==> config.mk <==
export PLATFORM = ihp-sg13g2
export DESIGN_NAME = spi_bus_bridge
export DESIGN_NICKNAME = d
export VERILOG_FILES = /design/src/rtl/spi_bus_bridge.sv
export SDC_FILE = /design/constraint.sdc
export NUM_CORES = 1
export LEC_CHECK = 0
export BUFFER_PORTS_ARGS = -buffer_cell sg13g2_buf_2
export CAP_MARGIN = 15
export CORE_MARGIN = 18
export CORE_UTILIZATION = 40
export DETAILED_ROUTE_END_ITERATION = 7
export GPL_TIMING_DRIVEN = 0
export PLACE_DENSITY_LB_ADDON = 0.08
export SLEW_MARGIN = 20
export SYNTH_ARGS = -nofsm -noshare
export SYNTH_HDL_FRONTEND = slang
export SYNTH_SLANG_ARGS = --single-unit
==> constraint.sdc <==
create_clock -name i_clk -period 2.45 [get_ports i_clk]
set_clock_uncertainty 0.15 [all_clocks]
set_input_delay 0.1225 -clock i_clk [delete_from_list [all_inputs] [get_ports i_clk]]
set_output_delay 0.1225 -clock i_clk [all_outputs]
set_load 0.005 [all_outputs]
==> src/rtl/spi_bus_bridge.sv <==
// SPI slave to parallel bus bridge.
// Frames command, address and data words; supports burst and read prefetch.

module spi_bus_bridge #(
    parameter int ADDRESS_BUS_WIDTH = 16,
    parameter int DATA_BUS_WIDTH    = 16
) (
    input  logic                         i_clk,
    input  logic                         i_rst_n,
    input  logic                         i_cs,
    input  logic                         i_sck,
    input  logic                         i_mosi,
    output logic                         o_miso,
    output logic [7:0]                   o_command,
    output logic [ADDRESS_BUS_WIDTH-1:0] o_address,
    output logic [DATA_BUS_WIDTH-1:0]    o_write_data,
    output logic                         o_transaction_strobe,
    input  logic [DATA_BUS_WIDTH-1:0]    i_read_data
);
    localparam int AW = ADDRESS_BUS_WIDTH;
    localparam int DW = DATA_BUS_WIDTH;
    localparam int HW = (AW > DW) ? AW : DW;
    localparam int MW = (HW > 8) ? HW : 8;
    localparam int CW = $clog2(MW + 1);

    typedef enum logic [1:0] {IDLE, CMD, ADDR, DATA} state_t;
    state_t state, state_nx;

    logic [2:0]    cs_q;
    logic [2:0]    sck_q;
    logic [1:0]    mosi_q;
    logic          cs_s;
    logic          cs_fall;
    logic          sck_rise;
    logic          sck_fall;
    logic          mosi_s;

    logic [CW-1:0] cnt;
    logic [CW-1:0] last_cnt;
    logic          bit_last;
    logic [MW-2:0] in_sr;
    logic [MW-1:0] in_next;
    logic [DW-1:0] miso_sr;
    logic [DW-1:0] rd_word;
    logic          rd_pend;
    logic          first_wr;
    logic          strobe;
    logic [1:0]    stb_d;
    logic [7:0]    cmd_q;
    logic [AW-1:0] addr_q;
    logic [DW-1:0] wdata_q;

    // Two-flop synchronizers plus one history flop for edge detection.
    always_ff @(posedge i_clk or negedge i_rst_n) begin
        if (!i_rst_n) begin
            cs_q   <= 3'b111;
            sck_q  <= 3'b000;
            mosi_q <= 2'b00;
        end else begin
            cs_q   <= {cs_q[1:0], i_cs};
            sck_q  <= {sck_q[1:0], i_sck};
            mosi_q <= {mosi_q[0], i_mosi};
        end
    end

    assign cs_s     = cs_q[1];
    assign cs_fall  = cs_q[2] & ~cs_q[1];
    assign sck_rise = sck_q[1] & ~sck_q[2];
    assign sck_fall = ~sck_q[1] & sck_q[2];
    assign mosi_s   = mosi_q[1];
    assign in_next  = {in_sr, mosi_s};

    // Frame phase register.
    always_ff @(posedge i_clk or negedge i_rst_n) begin
        if (!i_rst_n) state <= IDLE;
        else          state <= state_nx;
    end

    // Phase length, last-bit detect and next phase; CS high aborts.
    always_comb begin
        last_cnt = '0;
        case (state)
            CMD:     last_cnt = CW'(7);
            ADDR:    last_cnt = CW'(AW - 1);
            DATA:    last_cnt = CW'(DW - 1);
            default: last_cnt = '0;
        endcase
        bit_last = (state != IDLE) && !cs_s && sck_rise && (cnt == last_cnt);
        state_nx = state;
        case (state)
            IDLE:    if (cs_fall) state_nx = CMD;
            CMD:     if (cs_s) state_nx = IDLE;
                     else if (bit_last) state_nx = ADDR;
            ADDR:    if (cs_s) state_nx = IDLE;
                     else if (bit_last) state_nx = DATA;
            DATA:    if (cs_s) state_nx = IDLE;
            default: state_nx = IDLE;
        endcase
    end

    // Shifting, field latching, strobes, read capture and MISO shifter.
    always_ff @(posedge i_clk or negedge i_rst_n) begin
        if (!i_rst_n) begin
            cnt      <= '0;
            in_sr    <= '0;
            miso_sr  <= '0;
            rd_word  <= '0;
            rd_pend  <= 1'b0;
            first_wr <= 1'b1;
            strobe   <= 1'b0;
            stb_d    <= 2'b00;
            cmd_q    <= '0;
            addr_q   <= '0;
            wdata_q  <= '0;
        end else begin
            strobe <= 1'b0;
            stb_d  <= {stb_d[0], strobe};
            if (stb_d[1]) begin
                rd_word <= i_read_data;
                rd_pend <= 1'b1;
            end
            if (state == IDLE || cs_s) begin
                cnt      <= '0;
                in_sr    <= '0;
                miso_sr  <= '0;
                rd_pend  <= 1'b0;
                first_wr <= 1'b1;
            end else begin
                if (sck_rise) begin
                    in_sr <= in_next[MW-2:0];
                    cnt   <= bit_last ? '0 : cnt + 1'b1;
                end
                if (bit_last) begin
                    case (state)
                        CMD: cmd_q <= in_next[7:0];
                        ADDR: begin
                            addr_q <= in_next[AW-1:0];
                            strobe <= !cmd_q[0];
                        end
                        DATA: begin
                            strobe <= 1'b1;
                            if (cmd_q[0]) begin
                                wdata_q  <= in_next[DW-1:0];
                                first_wr <= 1'b0;
                                if (!first_wr) addr_q <= addr_q + 1'b1;
                            end else begin
                                addr_q <= addr_q + 1'b1;
                            end
                        end
                        default: ;
                    endcase
                end
                if (sck_fall) begin
                    if (rd_pend) begin
                        miso_sr <= rd_word;
                        rd_pend <= 1'b0;
                    end else begin
                        miso_sr <= {miso_sr[DW-2:0], 1'b0};
                    end
                end
            end
        end
    end

    assign o_miso               = (state == DATA) && !cmd_q[0] && miso_sr[DW-1];
    assign o_command            = cmd_q;
    assign o_address            = addr_q;
    assign o_write_data         = wdata_q;
    assign o_transaction_strobe = strobe;

endmodule

==> out/results.txt, run 1 <==
Period utilisation layout: 0.736
Via count: 3640
Worst Path Arrival: 1.83 ns
GR Overflow Total: 0
Die width: 183 um
Htree depth: 4
Root Driver: buf_8
Rows: 38
Startpoint types: register
Setup crit end kind: register
CTS max path bufs: 2
CP required: 2.47 ns
CTS Buf Count: 17
Syn_nets: 470
CTS tree: done
Synth Flop Type: dfrbpq_1
Vias in the first global route: 3974
Seq/Total Area, Yosys: 0.610
Tap Count: 0
Clock Pin Slew Worst Setup and Hold Paths: 0.03 ns
CTS Sinks: 107
Top-area cell type share of the netlist area: 0.610
GRT Total Usage: 0.0700
Final ANT Viol Nets: 0
Buf+Inv Stages, Crit Path: 3
DIE AREA: 33300 um2
Cell Area, Synth: 8590 um2
N_diodes: 0
Hold slack final: 0.0292 ns
MaxCap Viol Count: 0
Synth cell count leaders: dfrbpq_1 (107), a21oi_1 (65), nand2_1 (63), mux2_1 (44)
Status: complete, but fails checks
Area leader, netlist: dfrbpq_1
Final worst path period need: 1.80 ns
Hold Vio Cnt, Final: 0
RSZ-0062 raised after global routing: no
Slew Limit Headroom: 0.853
Top post-synthesis cells by area: dfrbpq_1 (61%), mux2_1 (9.3%), a21oi_1 (6.9%)
Post-Route Setup TNS: 0 ns
Cell Area, Placed: 9450 um2
Placer Congestion: 0.465
Dpl hpwl: 12500 um
Drt via density: 6.14
Slowest stage delay, CP: 0.27 ns
Largest net degree at the start of global routing: 17
Syn avg cell area: 19.1 um2
Reg2reg end: o_write_data[13]$_DFFE_PN0P_
IO Pins: 63
Delay-heaviest family, CP: simple AND/OR/NAND/NOR gates
Max-fanout violation count: 1
Finished Layout Cells: 593
Port bufs: 62
Ys Warns: 1
Peak supply drop: 6.63 mV
Cell area power density: 375 nW/um2
Starting Density: 0.410
RR Startpoint: state[0]$_DFFE_PN0P_
Setup Buffers After CTS: 0
Leak Pwr: 715 nW
Post_cts resized: 0
Failing checks: max-fanout violations
Share of cells above drive strength 1: 0.140
Worst hold path type: primary input to async pin
Die H: 183 um
Design Area, Final: 10500 um2
Cells along the critical path: nand2b_1, mux2_1, nor4_2, nand3_1, buf_4, buf_8, buf_1, mux2_1
Residual DRC: 0
Final-layout fill cell count: 1182
Placed insts: 552
Nets@finish: 611
CORE AREA: 21000 um2
Seq cells post-synth: 107
# setup viols final: 0
Unique masters post-synth: 27
Antenna violations before repair: 0
Most frequent cell after synthesis: dfrbpq_1
Final Power: 3.95 mW
Synth-to-layout area growth: 22.7%
Register-to-Register Path Depth: 8
Clock Latency Late Sink: 0.31 ns
Slew Limit Fails: 0
DRT iter0 DRCs: 167
Drt pass-1 iters: 4
Routed wire length: 16700 um
DR WL/cell: 28.2 um
Crit Path Max Fanout: 8
Syn Inst Count: 449
Cell mode on critical path: mux2_1
F_max: 554 MHz
Crit-path slowest cell: dfrbpq_1
Worst Tran Pin Value: 0.369 ns
Setup CP Type: register to register
Worst reg2reg setup slack: 0.65 ns
First-pass GRT wire length: 26700 um
[sequential cells by signal, indices dropped and copies added, names as in the netlist]
register	count
miso_sr	16
o_address	16
cnt	5
sck_q	3
rd_pend	1
rd_word	16
o_write_data	16
stb_d	2
first_wr	1
cs_q	3
mosi_q	2
o_command	8
in_sr	15
o_transaction_strobe	1
state	2
[final cells by class]
| class | instances | area, um2 | area share |
|---|---|---|---|
| clock buffers | 17 | 749 | 0.0711 |
| clock inverters | 5 | 27.2 | 0.00258 |
| repair buffers | 122 | 1170 | 0.111 |
| inverters | 14 | 76.2 | 0.00723 |
| multi-input cells | 301 | 3060 | 0.290 |
| plain buffers | 27 | 220 | 0.0208 |
| flip-flops and latches | 107 | 5240 | 0.497 |
[cells by family (layout without fill, tap and decap cells)]
family | count (synthesis) | count (layout) | synth area share
xor gates and xnor gates | 3 | 3 | 0.00507
AOI/OAI and AO/OA | 101 | 101 | 0.109
buffers and inverters | 41 | 185 | 0.0344
muxes | 44 | 44 | 0.0929
and+or+nand+nor | 153 | 153 | 0.148
DFF | 107 | 107 | 0.610
[stage by stage]
step,setup WS (ns),util
after floorplan,1.08,-
after global placement,0.572,0.437
after detailed placement,0.643,0.451
after CTS,0.612,0.503
after global routing,0.443,0.503
final,0.646,0.503
[metal layers]
metal,wire (um),global-route usage
Metal3,8210,0.122
Metal2,8500,0.162
Metal4,36,0
Metal5,0,0
[power breakdown]
group	total [mW]	switching, mW	internal, mW
Clock	1.49	0.504	0.984
Combinational	0.0908	0.0522	0.0385
Sequential	2.37	0.00446	2.37
Total	3.95	0.561	3.39
[what timing repair did]
action / CTS / global route
endpoints found under the setup margin: 0 / 0
hold buffers: 19 / 0
hold endpoints to repair: 19 / 0
[worst max path at each step]
| stage | from | endpoint | cells after the start |
|---|---|---|---|
| after CTS | sck_q[1]$_DFF_PN0_ | o_write_data[14]$_DFFE_PN0P_ | 8 |
| final | state[0]$_DFFE_PN0P_ | o_write_data[13]$_DFFE_PN0P_ | 8 |
| after detailed placement | sck_q[1]$_DFF_PN0_ | o_write_data[9]$_DFFE_PN0P_ | 8 |
| after global routing | cnt[0]$_DFFE_PN0P_ | o_write_data[12]$_DFFE_PN0P_ | 8 |
| after floorplan | cnt[0]$_DFFE_PN0P_ | o_write_data[10]$_DFFE_PN0P_ | 7 |
| after global placement | i_rst_n | rd_word[5]$_DFFE_PN0P_ | 1 |
[layout by cell type (no fill, tap or decap)]
master | netlist | final
nand2b_1 | 22 | 22
or3_1 | 2 | 2
buf_2 | 0 | 62
a21oi_1 | 65 | 65
buf_1 | 25 | 66
nor4_2 | 1 | 1
nor2_1 | 27 | 27
dfrbpq_1 | 107 | 107
buf_4 | 1 | 1
buf_16 | 0 | 16
and3_1 | 2 | 2
nor3_1 | 4 | 4
or2_1 | 2 | 2
inv_1 | 14 | 19
nand3b_1 | 1 | 1
nor2b_1 | 5 | 5
nor4_1 | 4 | 4
a22oi_1 | 6 | 6
and2_1 | 2 | 2
nor2b_2 | 1 | 1
dlygate4sd3_1 | 0 | 19
xnor2_1 | 1 | 1
nand4_1 | 5 | 5
mux2_1 | 44 | 44
buf_8 | 1 | 2
nand3_1 | 12 | 12
nand2_1 | 63 | 63
o21ai_1 | 27 | 27
xor2_1 | 2 | 2
a21o_1 | 3 | 3
Note: power is estimated with default switching activity, not from simulation.
==> inputs of run 2 (changes only) <==
clock period = 1.9 ns   (was 2.45 ns; I/O delays follow)
==> out/results.txt, run 2 (same netlist as run 1, synthesis figures left out) <==
Worst Tran Pin Value: 0.381 ns
Setup CP Type: register to register
Worst hold path type: register to register
Switch share: 0.142
Dpl hpwl: 12500 um
CP required: 1.92 ns
Slowest stage delay, CP: 0.42 ns
GR Util Metal2: 0.162
Status: complete, but fails checks
Antenna violations before repair: 0
RSZ-0062 raised after global routing: no
Final worst path period need: 1.72 ns
Final ANT Viol Nets: 0
Failing checks: max-fanout violations
Routed wire length: 16800 um
Root Driver: buf_8
Port bufs: 62
Placer Congestion: 0.465
Switching pwr: 0.723 mW
Startpoint types: register
Rows: 38
Metal2 WL: 8450 um
Period utilisation layout: 0.904
Vias in the first global route: 3974
Max-fanout violation count: 1
P_int: 4.37 mW
Leak Pwr: 712 nW
Cell area power density: 481 nW/um2
Metal4 Usage GRT: 0
Share of cells above drive strength 1: 0.140
Logic pwr share: 0.023
Delay-heaviest family, CP: simple AND/OR/NAND/NOR gates
IO Pins: 63
Slew Limit Fails: 0
Post-Route Setup TNS: 0 ns
Worst Path Arrival: 1.74 ns
Most common cell after layout, fill and taps aside: dfrbpq_1
Buf+Inv Stages, Crit Path: 0
Clock Latency Late Sink: 0.31 ns
CTS max path bufs: 2
GRT Total Usage: 0.0700
Largest net degree at the start of global routing: 17
Sequential power share: 0.600
Htree depth: 4
Gr busiest metal: Metal2
Residual DRC: 0
Via count: 3676
MaxCap Viol Count: 0
F_max: 582 MHz
CTS Sinks: 107
First-pass GRT wire length: 26700 um
CORE AREA: 21000 um2
Crit Path Max Fanout: 8
GR Util Metal3: 0.122
CTS tree: done
Commonest non-fill, non-tap cells in the layout: dfrbpq_1 (107), buf_1 (71), a21oi_1 (65), nand2_1 (63), buf_2 (63)
Clock Pin Slew Worst Setup and Hold Paths: 0.03 ns
Clock power share: 0.377
Hold Vio Cnt, Final: 0
GR Overflow Total: 0
Cells along the critical path: nand4_1, nor4_1, a21o_1, nand3b_1, a22oi_1
CTS Buf Count: 17
Drt pass-1 iters: 4
DIE AREA: 33300 um2
Cell Area, Placed: 9450 um2
Starting Density: 0.410
DRT iter0 DRCs: 159
Tap Count: 0
Die width: 183 um
Drt via density: 6.13
Routed wl Metal3: 8270 um
Crit-path slowest cell: nor4_1
Hold slack final: 0.0393 ns
Slew Limit Headroom: 0.848
Design Area, Final: 10600 um2
# setup viols final: 0
WL Metal4: 85 um
Peak supply drop: 9.82 mV
Synth-to-layout area growth: 23.4%
N_diodes: 0
Die H: 183 um
Final core utilization: 0.506
Setup crit end kind: register
DR WL/cell: 28.0 um
Nets@finish: 618
-- run 2: cell count changes in the layout (fill, tap and decap cells not counted), sizes merged --
| cell | delta |
|---|---|
| dlygate4sd3 | +1 |
| buf | +6 |
-- run 2: area by class of cell --
cell class / count / area [um2]
plain buffers: 27 / 220
clock buffers: 17 / 749
clock inverters: 5 / 27.2
fillers: 1181 / 10400
inverters: 14 / 76.2
multi-input cells: 301 / 3060
flip-flops and latches: 107 / 5240
repair buffers: 129 / 1230
-- run 2: path summary, 6_finish.rpt --
check / to / depth (start not counted) / startpoint / slack, ns
setup / recovery: o_address[14]$_DFFE_PN0P_ / 5 / o_address[3]$_DFFE_PN0P_ / 0.18
setup reg to reg: o_address[14]$_DFFE_PN0P_ / 5 / o_address[3]$_DFFE_PN0P_ / 0.18
hold / removal: stb_d[1]$_DFF_PN0_ / 0 / stb_d[0]$_DFF_PN0_ / 0.04
min in group asynchronous: sck_q[2]$_DFF_PN0_ / 3 / i_rst_n / 0.37
max in group asynchronous: o_write_data[0]$_DFFE_PN0P_ / 5 / i_rst_n / 0.70
hold reg to reg: stb_d[1]$_DFF_PN0_ / 0 / stb_d[0]$_DFF_PN0_ / 0.04
-- run 2: layer usage --
| metal | vias up | share of wire |
|---|---|---|
| Metal5 | - | 0 |
| Metal4 | 0 | 0.0051 |
| Metal1 | 1921 | - |
| Metal3 | 26 | 0.49 |
| Metal2 | 1729 | 0.50 |
-- run 2: worst register-to-register path, stage by stage (launching register included) --
cell and delay [ns]:
dfrbpq_1 0.26, nand4_1 0.36, nor4_1 0.42, a21o_1 0.20, nand3b_1 0.10, a22oi_1 0.10
-- run 2: repair_timing --
action | in CTS | in global routing
endpoints found under the setup margin | 0 | 7
setup buffers | 0 | 6
gates resized for setup | 0 | 1
hold buffers | 19 | 1
endpoints found under the hold margin | 19 | 1
-- run 2: stage by stage --
step	setup WS (ns)	total power [mW]	instances
4_1_cts	0.0617	5.13	593
5_1_grt	0.0497	5.23	600
6_report	0.183	5.10	600
3_3_place_gp	0.0494	3.17	511
2_1_floorplan	0.531	3.11	449
3_5_place_dp	0.0930	3.18	552
-- run 2: power groups by stage --
| stage | clock network (mW) | logic, mW | registers, mW |
|---|---|---|---|
| 6_report | 1.92 | 0.118 | 3.06 |
| 5_1_grt | 2.05 | 0.131 | 3.06 |
| 3_3_place_gp | 0 | 0.0791 | 3.09 |
| 4_1_cts | 1.95 | 0.120 | 3.06 |
| 3_5_place_dp | 0 | 0.0953 | 3.09 |
| 2_1_floorplan | 0 | 0.0265 | 3.09 |
==> inputs of run 3 (changes only) <==
CORE_MARGIN = 30   (was 18)
CORE_UTILIZATION = 50   (was 40)
==> out/results.txt, run 3 (same netlist as run 1, synthesis figures left out) <==
Status: complete, but fails checks
Failing checks: max-fanout violations
Leak Pwr: 467 nW
Dpl hpwl: 12700 um
Peak supply drop: 4.49 mV
Drt via density: 6.15
Htree depth: 4
Vias in the first global route: 3810
Setup Buffers After CTS: 0
Port bufs: 62
Via count: 3659
# setup viols final: 0
Worst Path Arrival: 1.85 ns
F_max: 563 MHz
Slew Limit Fails: 0
Sequential power share: 0.702
CTS max path bufs: 2
Largest net degree at the start of global routing: 17
Die H: 191 um
Hold-critical path depth: 0
Post-Route Setup TNS: 0 ns
Switching pwr: 0.605 mW
Root Driver: buf_4
Most common cell after layout, fill and taps aside: dfrbpq_1
Tap Count: 0
Crit Path Max Fanout: 8
CTS Buf Count: 17
Register-to-Register Path Depth: 8
Clock Latency Late Sink: 0.34 ns
Nets@finish: 613
Starting Density: 0.512
Cell mode on critical path: nand3_1
P_int: 3.74 mW
Final Power: 4.35 mW
Max-fanout violation count: 1
Cells along the critical path: and2_1, nand3_1, nor4_2, nand3_1, buf_4, buf_8, buf_1, mux2_1
CTS tree: done
Synth-to-layout area growth: 18.8%
RSZ-0062 raised after global routing: no
N_diodes: 0
Startpoint types: register
Period utilisation layout: 0.935
Rows: 34
Residual DRC: 0
GR Overflow Total: 0
First-pass GRT wire length: 26000 um
Worst hold path type: register to register
Slowest stage delay, CP: 0.25 ns
Logic pwr share: 0.027
Worst Tran Pin Value: 0.380 ns
Clock Pin Slew Worst Setup and Hold Paths: 0.04 ns
Placer Congestion: 0.522
Final worst slack: 0.124 ns
Switch share: 0.139
Crit-path slowest cell: nor4_2
DIE AREA: 36500 um2
Setup CP Type: register to register
Final worst path period need: 1.78 ns
Commonest non-fill, non-tap cells in the layout: dfrbpq_1 (107), buf_1 (67), a21oi_1 (65), nand2_1 (63), buf_2 (62)
DR WL/cell: 28.1 um
Buf+Inv Stages, Crit Path: 3
Hold Vio Cnt, Final: 0
DRT iter0 DRCs: 134
Pre-CTS WS: 0.144 ns
Critical Path Stages: 8
Antenna violations before repair: 0
Delay-heaviest family, CP: simple AND/OR/NAND/NOR gates
Final ANT Viol Nets: 0
Slew Limit Headroom: 0.849
Clock power share: 0.271
CORE AREA: 16800 um2
CTS Sinks: 107
Drt pass-1 iters: 4
MaxCap Viol Count: 0
Die width: 191 um
Share of cells above drive strength 1: 0.139
CP required: 1.97 ns
GRT Total Usage: 0.0627
Setup crit end kind: register
Routed wire length: 16700 um
IO Pins: 63
Cell area power density: 426 nW/um2
==> run 3: stage by stage <==
step | instances | instance area (um2) | utilization | hold WS [ns]
2_1_floorplan | 449 | 8590 | - | -0.0228
3_3_place_gp | 511 | 9160 | 0.546 | 0.0337
3_5_place_dp | 553 | 9460 | 0.564 | 0.0348
4_1_cts | 595 | 10200 | 0.608 | 0.0448
5_1_grt | 595 | 10200 | 0.608 | 0.0363
6_report | 595 | 10200 | 0.608 | 0.0413
==> run 3: layout make-up <==
| cell class | instances | area, um2 |
|---|---|---|
| fillers | 867 | 6570 |
| flip-flops and latches | 107 | 5240 |
| multi-input cells | 301 | 3060 |
| repair buffers | 124 | 1190 |
| clock buffers | 17 | 392 |
| plain buffers | 27 | 220 |
| inverters | 14 | 76.2 |
| clock inverters | 5 | 27.2 |
==> run 3: worst paths after layout <==
| kind | from | endpoint | slack, ns |
|---|---|---|---|
| setup / recovery | cnt[0]$_DFFE_PN0P_ | o_write_data[8]$_DFFE_PN0P_ | 0.12 |
| hold / removal | cs_q[0]$_DFF_PN1_ | cs_q[1]$_DFF_PN1_ | 0.04 |
| setup reg to reg | cnt[0]$_DFFE_PN0P_ | o_write_data[8]$_DFFE_PN0P_ | 0.12 |
| hold reg to reg | cs_q[0]$_DFF_PN1_ | cs_q[1]$_DFF_PN1_ | 0.04 |
| max in group asynchronous | i_rst_n | in_sr[10]$_DFFE_PN0P_ | 0.70 |
| min in group asynchronous | i_rst_n | o_command[6]$_DFFE_PN0P_ | 0.34 |
==> run 3: power groups by stage <==
stage | Combinational [mW] | Sequential [mW] | Clock [mW]
2_1_floorplan | 0.0265 | 3.09 | 0
3_3_place_gp | 0.0768 | 3.09 | 0
3_5_place_dp | 0.0933 | 3.09 | 0
4_1_cts | 0.119 | 3.05 | 1.20
5_1_grt | 0.129 | 3.05 | 1.28
6_report | 0.118 | 3.05 | 1.18
==> run 3: worst reg2reg max path: stages, from the launching register on <==
cell and delay (ns):
dfrbpq_1 0.20, and2_1 0.13, nand3_1 0.19, nor4_2 0.25, nand3_1 0.14, buf_4 0.14
buf_8 0.09, buf_1 0.18, mux2_1 0.19
==> run 3: routing by layer <==
layer,vias to the layer above,routed length (um),global-route usage
Metal1,1907,-,-
Metal2,1677,8400,0.150
Metal3,75,7950,0.105
Metal4,0,367,0
Metal5,-,0,0
==> run 3: repair_timing <==
| item | in CTS | in global routing |
|---|---|---|
| resized for setup | 0 | 0 |
| endpoints found under the hold margin | 21 | 0 |
| hold buffers | 20 | 0 |
| endpoints found under the setup margin | 0 | 0 |
